==> src/rtl/uart_tx_arbiter.sv <==
// Round-robin arbiter between CPU and monitor byte sources feeding one 8N1
// serial transmitter; the line idles high and every output is registered.
module uart_tx_arbiter #(
  parameter int CLOCK_DIVISOR = 4618
) (
  input  logic       clk,
  input  logic       reset_n,
  input  logic       i_ENABLE,
  input  logic       i_CPU_REQ,
  input  logic [7:0] i_CPU_DATA,
  output logic       o_CPU_ACK,
  input  logic       i_MON_REQ,
  input  logic [7:0] i_MON_DATA,
  output logic       o_MON_ACK,
  output logic       o_UART_RX,
  output logic       o_BUSY,
  output logic       o_LAST_GRANT
);

  localparam logic [12:0] BAUD_LAST = 13'(CLOCK_DIVISOR - 1);

  typedef enum logic [1:0] {IDLE, START, DATA, STOP} state_t;

  state_t      state, state_nxt;
  logic [12:0] baud_cnt, baud_cnt_nxt;
  logic [2:0]  bit_cnt, bit_cnt_nxt;
  logic [7:0]  shift_reg, shift_reg_nxt;
  logic        uart_rx_nxt, cpu_ack_nxt, mon_ack_nxt, busy_nxt, last_grant_nxt;
  logic        grant_cpu, grant_mon;
  logic        bit_end;

  assign bit_end = (baud_cnt == BAUD_LAST);

  always_ff @(posedge clk or negedge reset_n) begin
    if (!reset_n) begin
      state        <= IDLE;
      baud_cnt     <= '0;
      bit_cnt      <= '0;
      shift_reg    <= '0;
      o_UART_RX    <= 1'b1;
      o_CPU_ACK    <= 1'b0;
      o_MON_ACK    <= 1'b0;
      o_BUSY       <= 1'b0;
      o_LAST_GRANT <= 1'b1;
    end else begin
      state        <= state_nxt;
      baud_cnt     <= baud_cnt_nxt;
      bit_cnt      <= bit_cnt_nxt;
      shift_reg    <= shift_reg_nxt;
      o_UART_RX    <= uart_rx_nxt;
      o_CPU_ACK    <= cpu_ack_nxt;
      o_MON_ACK    <= mon_ack_nxt;
      o_BUSY       <= busy_nxt;
      o_LAST_GRANT <= last_grant_nxt;
    end
  end

  always_comb begin
    state_nxt      = state;
    baud_cnt_nxt   = baud_cnt;
    bit_cnt_nxt    = bit_cnt;
    shift_reg_nxt  = shift_reg;
    uart_rx_nxt    = o_UART_RX;
    cpu_ack_nxt    = 1'b0;
    mon_ack_nxt    = 1'b0;
    busy_nxt       = o_BUSY;
    last_grant_nxt = o_LAST_GRANT;
    grant_cpu      = 1'b0;
    grant_mon      = 1'b0;

    case (state)
      IDLE: begin
        uart_rx_nxt = 1'b1;
        busy_nxt    = 1'b0;
        // On a tie the requester not served last wins.
        if (i_ENABLE) begin
          grant_cpu = i_CPU_REQ && (!i_MON_REQ || o_LAST_GRANT);
          grant_mon = i_MON_REQ && (!i_CPU_REQ || !o_LAST_GRANT);
        end
        if (grant_cpu || grant_mon) begin
          shift_reg_nxt  = grant_cpu ? i_CPU_DATA : i_MON_DATA;
          cpu_ack_nxt    = grant_cpu;
          mon_ack_nxt    = grant_mon;
          last_grant_nxt = grant_mon;
          bit_cnt_nxt    = '0;
          baud_cnt_nxt   = '0;
          uart_rx_nxt    = 1'b0;
          busy_nxt       = 1'b1;
          state_nxt      = START;
        end
      end
      START: begin
        if (bit_end) begin
          baud_cnt_nxt = '0;
          uart_rx_nxt  = shift_reg[0];
          state_nxt    = DATA;
        end else begin
          baud_cnt_nxt = baud_cnt + 13'd1;
        end
      end
      DATA: begin
        if (bit_end) begin
          baud_cnt_nxt  = '0;
          shift_reg_nxt = {1'b0, shift_reg[7:1]};
          bit_cnt_nxt   = bit_cnt + 3'd1;
          if (bit_cnt == 3'd7) begin
            uart_rx_nxt = 1'b1;
            state_nxt   = STOP;
          end else begin
            uart_rx_nxt = shift_reg[1];
          end
        end else begin
          baud_cnt_nxt = baud_cnt + 13'd1;
        end
      end
      STOP: begin
        if (bit_end) begin
          baud_cnt_nxt = '0;
          uart_rx_nxt  = 1'b1;
          busy_nxt     = 1'b0;
          state_nxt    = IDLE;
        end else begin
          baud_cnt_nxt = baud_cnt + 13'd1;
        end
      end
      default: state_nxt = IDLE;
    endcase
  end

endmodule
==> config.mk <==
export PLATFORM = asap7
export DESIGN_NAME = uart_tx_arbiter
export DESIGN_NICKNAME = d
export VERILOG_FILES = /design/src/rtl/uart_tx_arbiter.sv
export SDC_FILE = /design/constraint.sdc
export NUM_CORES = 1
export LEC_CHECK = 0
export ABC_AREA = 1
export BUFFER_PORTS_ARGS = -buffer_cell BUFx2_ASAP7_75t_R
export CAP_MARGIN = 5
export CORE_MARGIN = 1.2
export CORE_UTILIZATION = 54
export CORNER = TC
export DETAILED_ROUTE_END_ITERATION = 8
export GPL_ROUTABILITY_DRIVEN = 0
export PLACE_DENSITY = 0.81
export SYNTH_ARGS = -nofsm -noshare
export SYNTH_HDL_FRONTEND = slang
export SYNTH_SLANG_ARGS = --single-unit
==> constraint.sdc <==
# times in ps, capacitances in fF
create_clock -name clk -period 670 [get_ports clk]
set_clock_uncertainty 20 [all_clocks]
set_input_delay 33.5 -clock clk [delete_from_list [all_inputs] [get_ports clk]]
set_output_delay 33.5 -clock clk [all_outputs]
set_load 1 [all_outputs]
==> out/qor.csv, run 1 <==
metric,value,unit
layout_common_cells,"NAND2x1, INVx1, BUFx2",
clock-sinks,31,
initial_core_util,0.569,
slew_headroom,0.648,
coreArea,59.2,sq um
drive_above_1_share,0.210,
largest_register_ffs,13,
syn_inst,274,
die_x,10.3,um
finalCritPeriodShare,0.484,
p_leak,25.4,nW
pre_cts_ws,345,ps
whs,4.22,ps
post-place-cells,378,
rows,28,
post-route-worst-setup-slack,346,ps
dr.pass1.iters,2,
rsz0062_at_grt,false,
setup_viol,0,
p_int,0.162,mW
cts_buffers,5,
grt_pass1_vias,2141,
final_cell_count_no_fill,390,
dieArea,106,sq um
tns,0,ps
grt.overflow.total,0,
clkPwrFrac,0.122,
wl_m3,263,um
totalPowerFinal,0.304,mW
drc,0,
comb_power_share,0.528,
slew_violations,0,
yosysWarnings,1,
synth_cell_types,26,
h-tree-depth,2,
worst_slew_pin_slew,113,ps
seq_area_frac_synth,0.349,
dpl.hpwl,422,um
syn_to_final_growth,15.2,%
die_y,10.3,um
placed_area,37.7,sq um
stdcell_area,38.8,sq um
vdd.ir_drop.worst,2.13,mV
cts_buffer_depth,2,
crit_arrival,337,ps
vias,2226,
antenna_cells,0,
crit_type,flop to flop,
crit_fanout,13,
syn_area,33.7,sq um
root_buffer,BUFx2,
syn_area_per_cell,0.123,sq um
vias_per_cell,5.71,
drt_iter0_markers,39,
grt_max_degree,25,
m4WireLength,46,um
cts_tree,built,
top_level_ports,26,
p_seq_frac,0.350,
worstSetupStartpointType,flop,
p_sw,0.142,mW
maxCapViolCount,0,
io_buffer_count,25,
period_needed,324,ps
routed_wl,553,um
cts_setup_buffers,0,
hold_viol,0,
swShare,0.468,
clock_latency,51,ps
status,"complete, no violations",
mostFrequentLayoutCell,NAND2x1,
hp-class,input pin to asynchronous set/reset pin,
m2_length,226,um
ys_seq_elements,31,
final_antenna_net_count,0,
fin_nets,355,
crit_required,683,ps
p_per_area,7830,nW/um^2
path_clk_slew,30,ps
grt_util_all_layers,0.0665,
endpoint_kind,flop,
routedWlPerCell,1.42,um
grt_pass1_wl,941,um
max_freq,3080,MHz
fin_util,0.655,
## power by group through the flow
stage / Sequential, mW / Clock, mW / Combinational (mW)
floorplan: 0.0984 / 0 / 0.155
global placement: 0.107 / 0 / 0.158
detailed placement: 0.108 / 0 / 0.160
CTS: 0.106 / 0.0377 / 0.161
global route: 0.108 / 0.0392 / 0.169
finish: 0.106 / 0.0372 / 0.160
## routing by layer
metal	global-route usage	share of wire	vias up
M7	0	0	-
M6	0	0	0
M5	0.0193	0.031	0
M4	0.0212	0.083	20
M3	0.132	0.48	92
M2	0.151	0.41	1202
M1	-	-	912
## layout make-up
cell class | count | area, sq um
multi-input cells | 186 | 18.9
inverters | 49 | 2.26
clock buffers | 7 | 0.744
flip-flops and latches | 31 | 11.8
fillers | 332 | 20.4
well taps | 56 | 1.63
tie cells | 31 | 1.36
repair buffers | 30 | 2.19
## cell usage after synthesis, drive strengths merged
cell type | count | area share
DFFASRHQN | 31 | 0.35
AO21 | 6 | 0.016
NOR3 | 2 | 0.0095
NOR2 | 30 | 0.087
NAND3 | 3 | 0.014
OR3 | 5 | 0.013
AND3 | 4 | 0.010
XOR2 | 7 | 0.033
AND2 | 11 | 0.032
BUF | 7 | 0.022
TIEHI | 1 | 0.0013
OA21 | 3 | 0.0091
NAND2 | 82 | 0.22
AOI21 | 6 | 0.021
OAI22 | 5 | 0.022
INV | 49 | 0.067
XNOR2 | 1 | 0.0048
OAI21 | 21 | 0.073
## worst max-delay path, cell delays in order (launching register included)
cell and delay, ps:
DFFASRHQNx1 77, NAND2x1 19, NAND2x2 46, AOI21x1 41, AOI21x1 62, NAND2x1 20, NAND2x1 18
## final timing paths
path,start,to,slack (ps),cells past startpoint
max,o_LAST_GRANT,shift_reg[5],346,6
min,reset_n,o_CPU_ACK,4,3
max reg2reg,o_LAST_GRANT,shift_reg[5],346,6
min reg2reg,shift_reg[7],shift_reg[7],36,1
max in group asynchronous,reset_n,baud_cnt[4],549,4
min in group clk,i_MON_DATA[7],shift_reg[7],11,5
## cell families (layout without fill, tap and decap cells)
| logic type | after synthesis | count (layout) | share of synthesized area |
|---|---|---|---|
| other | 1 | 31 | 0.00130 |
| AOI/OAI and AO/OA | 41 | 41 | 0.140 |
| DFF | 31 | 31 | 0.349 |
| and+or+nand+nor | 137 | 137 | 0.382 |
| xor gates and xnor gates | 8 | 8 | 0.0381 |
| buffers and inverters | 56 | 86 | 0.0892 |
## repair_timing
action,4_1_cts,5_1_grt
gates resized for setup,0,0
hold buffers,5,0
endpoints found under the hold margin,30,0
(Power assumes the default switching activity.)
==> inputs of run 2 (changes only) <==
==> constraint.sdc (replaced) <==
# times in ps, capacitances in fF
create_clock -name clk -period 310 [get_ports clk]
set_clock_uncertainty 20 [all_clocks]
set_input_delay 15.5 -clock clk [delete_from_list [all_inputs] [get_ports clk]]
set_output_delay 15.5 -clock clk [all_outputs]
set_load 1 [all_outputs]
==> run 2 against run 1 <==
Effect of this change: worst setup slack worse by 330 ps; highest routed layer unchanged; global-route usage is 0.23 points higher; clock power is 130% higher; sequential share of layout area is 1.9 points lower; maximum frequency is 8.8% higher; largest cell class unchanged; design area is 6.7% higher; combinational power is 150% higher; first-iteration DRC count is 46% lower; non-clock buffer count is 32 higher; critical path depth is 2 higher; sequential power is 110% higher; clock-buffer cell count stayed put.
==> out/qor.csv, run 2 (synthesis results as in run 1) <==
metric,value,unit,change
grt_max_degree,18,,-28%
crit_type,flop to flop,,
antenna_cells,0,,unchanged
period_needed,298,ps,-26.3 ps
dpl.hpwl,435,um,+2.9%
drc,0,,unchanged
coreArea,59.2,sq um,unchanged
endpoint_kind,flop,,
die_x,10.3,um,unchanged
multi_input_area,18.9,sq um,unchanged
vias_per_cell,5.57,,-2.5%
grt_pass1_wl,955,um,+1.5%
root_buffer,BUFx2,,
cts_buffer_depth,2,,unchanged
rows,28,,unchanged
dieArea,106,sq um,unchanged
whs,3.10,ps,-1.12 ps
slew_headroom,0.659,,+0.0110
hp-class,input pin to asynchronous set/reset pin,,
syn_to_final_growth,23.0,%,
dr.pass1.iters,3,,+1
grt_util_all_layers,0.0687,,+0.00228
grt_pass1_vias,2180,,+1.8%
slew_violations,0,,unchanged
clock_latency,53,ps,+2 ps
fillCellCount,344,,+3.6%
routedWlPerCell,1.36,um,-4.1%
cp_cell_sequence,AND2x4 > NOR2x2 > OAI21x1 > BUFx3 > AO21x1 > BUFx2 > OAI21x1 > BUFx2,,
rsz0062_at_grt,false,,
max_freq,3360,MHz,+8.8%
cts_setup_buffers,0,,unchanged
slowest_stage,DFFASRHQNx1,,
cts_buffers,5,,unchanged
crit_fanout,9,,-4
drt_iter0_markers,21,,-46%
vias,2354,,+5.8%
worstSetupStartpointType,flop,,
clock-sinks,31,,unchanged
grt.overflow.total,0,,unchanged
cts_tree,built,,
critPathTopFamily,flip-flops,,
status,"complete, no violations",,
p_per_area,16800,nW/um^2,+110%
layout_common_cells,"NAND2x1, BUFx2, INVx1",,
routed_wl,575,um,+4.0%
crit_required,326,ps,-357 ps
maxCapViolCount,0,,unchanged
crit_buf_inv,3,,+3
seq_area,11.8,sq um,unchanged
r2r-start,o_LAST_GRANT,,
initial_core_util,0.569,,unchanged
die_y,10.3,um,unchanged
crit_path_start,o_LAST_GRANT,,
top_level_ports,26,,unchanged
p_leak,28.8,nW,+14%
finalCritPeriodShare,0.961,,+0.477
setup_viol,0,,unchanged
tns,0,ps,unchanged
io_buffer_count,25,,unchanged
drive_above_1_share,0.281,,+0.0711
hold_viol,0,,unchanged
cpPeakStageDelay,79,ps,+2 ps
final_antenna_net_count,0,,unchanged
largest_register_ffs,13,,unchanged
worst_slew_pin_slew,109,ps,-3.51 ps
fin_nets,387,,+9.0%
mostFrequentLayoutCell,NAND2x1,,
path_clk_slew,33,ps,+3 ps
vdd.ir_drop.worst,4.19,mV,+96%
crit_arrival,314,ps,-23 ps
h-tree-depth,2,,unchanged
==> run 2: final cells by class <==
cell class,count,share of cell area
Tie cell,31,0.0327
Timing Repair Buffer,62,0.114
Clock inverter,1,0.00176
Multi-Input combinational cell,186,0.456
Sequential cell,31,0.284
Clock buffer,7,0.0180
Inverter,49,0.0546
Tap cell,56,0.0394
==> run 2: final timing paths <==
check                           cells after the start  slack [ps]      endpoint
worst min-delay path                                5           3      state[1]
worst max-delay path                                8          12  shift_reg[7]
worst min register to register                      1          37   baud_cnt[4]
max in group asynchronous                           5         218  o_LAST_GRANT
worst max register to register                      8          12  shift_reg[7]
min in group clk                                    7           3  shift_reg[1]
==> run 2: per-layer routing <==
metal	part of all wire	wire, um	track usage	vias up
M4	0.071	41	0.0212	20
M6	0	0	0	0
M7	0	0	0	-
M5	0.035	20	0.0254	0
M2	0.41	238	0.161	1261
M1	-	-	-	977
M3	0.48	275	0.128	96
==> run 2: where the power goes <==
part | switching, mW | total [mW] | internal [mW]
Clock | 0.0428 | 0.0847 | 0.0419
Combinational | 0.228 | 0.393 | 0.164
Sequential | 0.0461 | 0.219 | 0.172
==> run 2: worst min-delay path, cell delays in order <==
cell and delay, ps:
BUFx2 13, BUFx2 15, BUFx2 15, BUFx2 18, BUFx3 34
==> run 2: what timing repair did <==
action	4_1_cts	5_1_grt
hold buffers	22	1
resized for setup	0	0
endpoints found under the hold margin	40	1
==> run 2: through the flow <==
step | power, mW | util | instance area [sq um] | cells | setup slack (ps)
finish | 0.696 | 0.700 | 41.4 | 423 | 12.0
global route | 0.726 | 0.700 | 41.4 | 423 | 2.58
CTS | 0.698 | 0.698 | 41.3 | 422 | 12.4
detailed placement | 0.606 | 0.657 | 38.9 | 392 | 20.7
floorplan | 0.548 | - | 35.0 | 304 | 24.5
global placement | 0.603 | 0.657 | 38.9 | 392 | 25.4
==> inputs of run 3 (changes only) <==
--- a/config.mk
+++ b/config.mk
@@ -9,11 +9,11 @@
 export BUFFER_PORTS_ARGS = -buffer_cell BUFx2_ASAP7_75t_R
 export CAP_MARGIN = 5
 export CORE_MARGIN = 1.2
-export CORE_UTILIZATION = 54
+export CORE_UTILIZATION = 60
 export CORNER = TC
 export DETAILED_ROUTE_END_ITERATION = 8
 export GPL_ROUTABILITY_DRIVEN = 0
-export PLACE_DENSITY = 0.81
+export PLACE_DENSITY = 0.87
 export SYNTH_ARGS = -nofsm -noshare
 export SYNTH_HDL_FRONTEND = slang
 export SYNTH_SLANG_ARGS = --single-unit
==> run 3 against run 2 <==
Effect of this change: die area decreased by 7.7%; clock power decreased by 5.5%; register-to-register slack about the same; power increased by 0.13%; sequential power decreased by 2%; first-iteration DRC count increased by 100%; worst setup slack improved by 0.85 ps; core utilization increased by 6.6 points; critical path depth decreased by 1; combinational power increased by 2%; non-clock buffer count decreased by 1; largest power group unchanged.
==> out/qor.csv, run 3 (synthesis results as in run 1) <==
metric,value,unit,change
status,"complete, no violations",,
grt_max_degree,19,,+1
drc,0,,unchanged
setup_viol,0,,unchanged
syn_to_final_growth,22.6,%,
vias_per_cell,5.69,,+2.2%
dpl.hpwl,442,um,+1.8%
grt_util_all_layers,0.0790,,+0.0103
routed_wl,592,um,+3.0%
whs,1.48,ps,-1.62 ps
antenna_cells,0,,unchanged
final_antenna_net_count,0,,unchanged
grtUsagem2,0.182,,+0.0204
root_buffer,BUFx2,,
vdd.ir_drop.worst,4.57,mV,+9.1%
crit_type,flop to flop,,
cts_resized,0,,unchanged
slew_violations,0,,unchanged
p_leak,28.7,nW,-0.36%
largest_register_ffs,13,,unchanged
crit_buf_inv,0,,-3
slew_headroom,0.649,,-0.0105
die_y,9.89,um,-3.9%
slowest_stage,DFFASRHQNx1,,
drt_iter0_markers,43,,+100%
stdcell_area,41.3,sq um,-0.35%
crit_path_start,baud_cnt[1],,
top_usage_layer,M2,,
worst_slew_pin_slew,112,ps,+3.37 ps
rsz0062_at_grt,false,,
p_per_area,16900,nW/um^2,+0.48%
crit_fanout,5,,-4
grt.overflow.total,0,,unchanged
finalCritPeriodShare,0.959,,-0.00274
grt_pass1_wl,998,um,+4.5%
coreArea,53.9,sq um,-8.9%
totalPowerFinal,0.697,mW,+0.13%
endpoint_kind,flop,,
path_clk_slew,29,ps,-4 ps
grt_use_m3,0.156,,+0.0283
worstSetupStartpointType,flop,,
fin_util,0.765,,+0.0656
layout_common_cells,"NAND2x1, BUFx2, INVx1",,
hold_viol,0,,unchanged
die_x,9.89,um,-3.9%
crit_top_cell,NOR2x2,,
cpPeakStageDelay,87,ps,+8 ps
crit_arrival,311,ps,-3 ps
period_needed,297,ps,-0.850 ps
cts_buffer_depth,2,,unchanged
dr.pass1.iters,2,,-1
cp_cell_sequence,NOR2x2 > NAND2x1 > NOR2x2 > NAND2x1 > NOR2x1 > AND2x2 > NOR2x2,,
grt_pass1_vias,2253,,+3.3%
initial_core_util,0.624,,+0.0555
cts_tree,built,,
top_level_ports,26,,unchanged
io_buffer_count,25,,unchanged
fin_nets,386,,-0.26%
vias,2389,,+1.5%
fillCellCount,289,,-16%
mostFrequentLayoutCell,NAND2x1,,
clock-sinks,31,,unchanged
routedWlPerCell,1.41,um,+3.7%
placed_area,38.7,sq um,-0.60%
crit_required,324,ps,-2 ps
min_from,i_MON_DATA[5],,
tns,0,ps,unchanged
hp-class,input pin to flop,,
cts_buffers,5,,unchanged
grtUsagem4,0.0156,,-0.00558
critPathTopFamily,simple AND/OR/NAND/NOR gates,,
clock_latency,51,ps,-2 ps
h-tree-depth,2,,unchanged
max_freq,3360,MHz,+0.29%
dieArea,97.8,sq um,-7.7%
rows,27,,-3.6%
r2r-start,baud_cnt[1],,
drive_above_1_share,0.279,,-0.00197
maxCapViolCount,0,,unchanged
## run 3: cell types whose count changed in the layout (fill, tap and decap cells not counted)
cell | before | now
BUFx10 | 1 | 0
BUFx2 | 53 | 52
BUFx8 | 1 | 2
INVx3 | 1 | 0
BUFx3 | 14 | 15
## run 3: per-stage QoR
step	std cells	setup WS [ps]
2_1_floorplan	304	24.5
3_3_place_gp	388	21.3
3_5_place_dp	388	17.0
4_1_cts	417	10.9
5_1_grt	420	1.53
6_report	420	12.8
## run 3: worst paths after layout
kind	end	slack, ps	depth (start not counted)
max in group asynchronous	o_UART_RX	203	5
min in group asynchronous	baud_cnt[2]	3	5
min reg2reg	baud_cnt[4]	39	1
max	baud_cnt[11]	13	7
min	shift_reg[5]	1	7
max reg2reg	baud_cnt[11]	13	7
## run 3: area by class of cell
type	count	area, sq um	share of cell area
sequential	31	11.8	0.285
multi-input combinational	186	18.9	0.457
timing repair buffer	61	4.67	0.113
tap	54	1.57	0.0382
clock buffer	8	0.787	0.0191
tie	31	1.36	0.0329
inverter	49	2.26	0.0548
## run 3: report_power, final
group	switching (mW)	internal, mW
logic	0.236	0.166
clock network	0.0391	0.0409
registers	0.0425	0.173
total	0.317	0.380
## run 3: layer usage
| layer | routed length [um] | share of wire | up-vias |
|---|---|---|---|
| M7 | 0 | 0 | - |
| M6 | 0 | 0 | 0 |
| M5 | 24 | 0.041 | 0 |
| M4 | 54 | 0.091 | 22 |
| M3 | 287 | 0.48 | 141 |
| M2 | 225 | 0.38 | 1251 |
| M1 | - | - | 975 |
## run 3: timing repair
item	CTS	global route
setup buffers	0	3
hold buffers	21	0
endpoints found under the setup margin	0	2
endpoints found under the hold margin	27	0
## run 3: worst register-to-register path, stage by stage, from the launching register on
cell         delay (ps)
DFFASRHQNx1          87
NOR2x2               29
NAND2x1              33
NOR2x2               26
NAND2x1              24
NOR2x1               24
AND2x2               28
NOR2x2               10
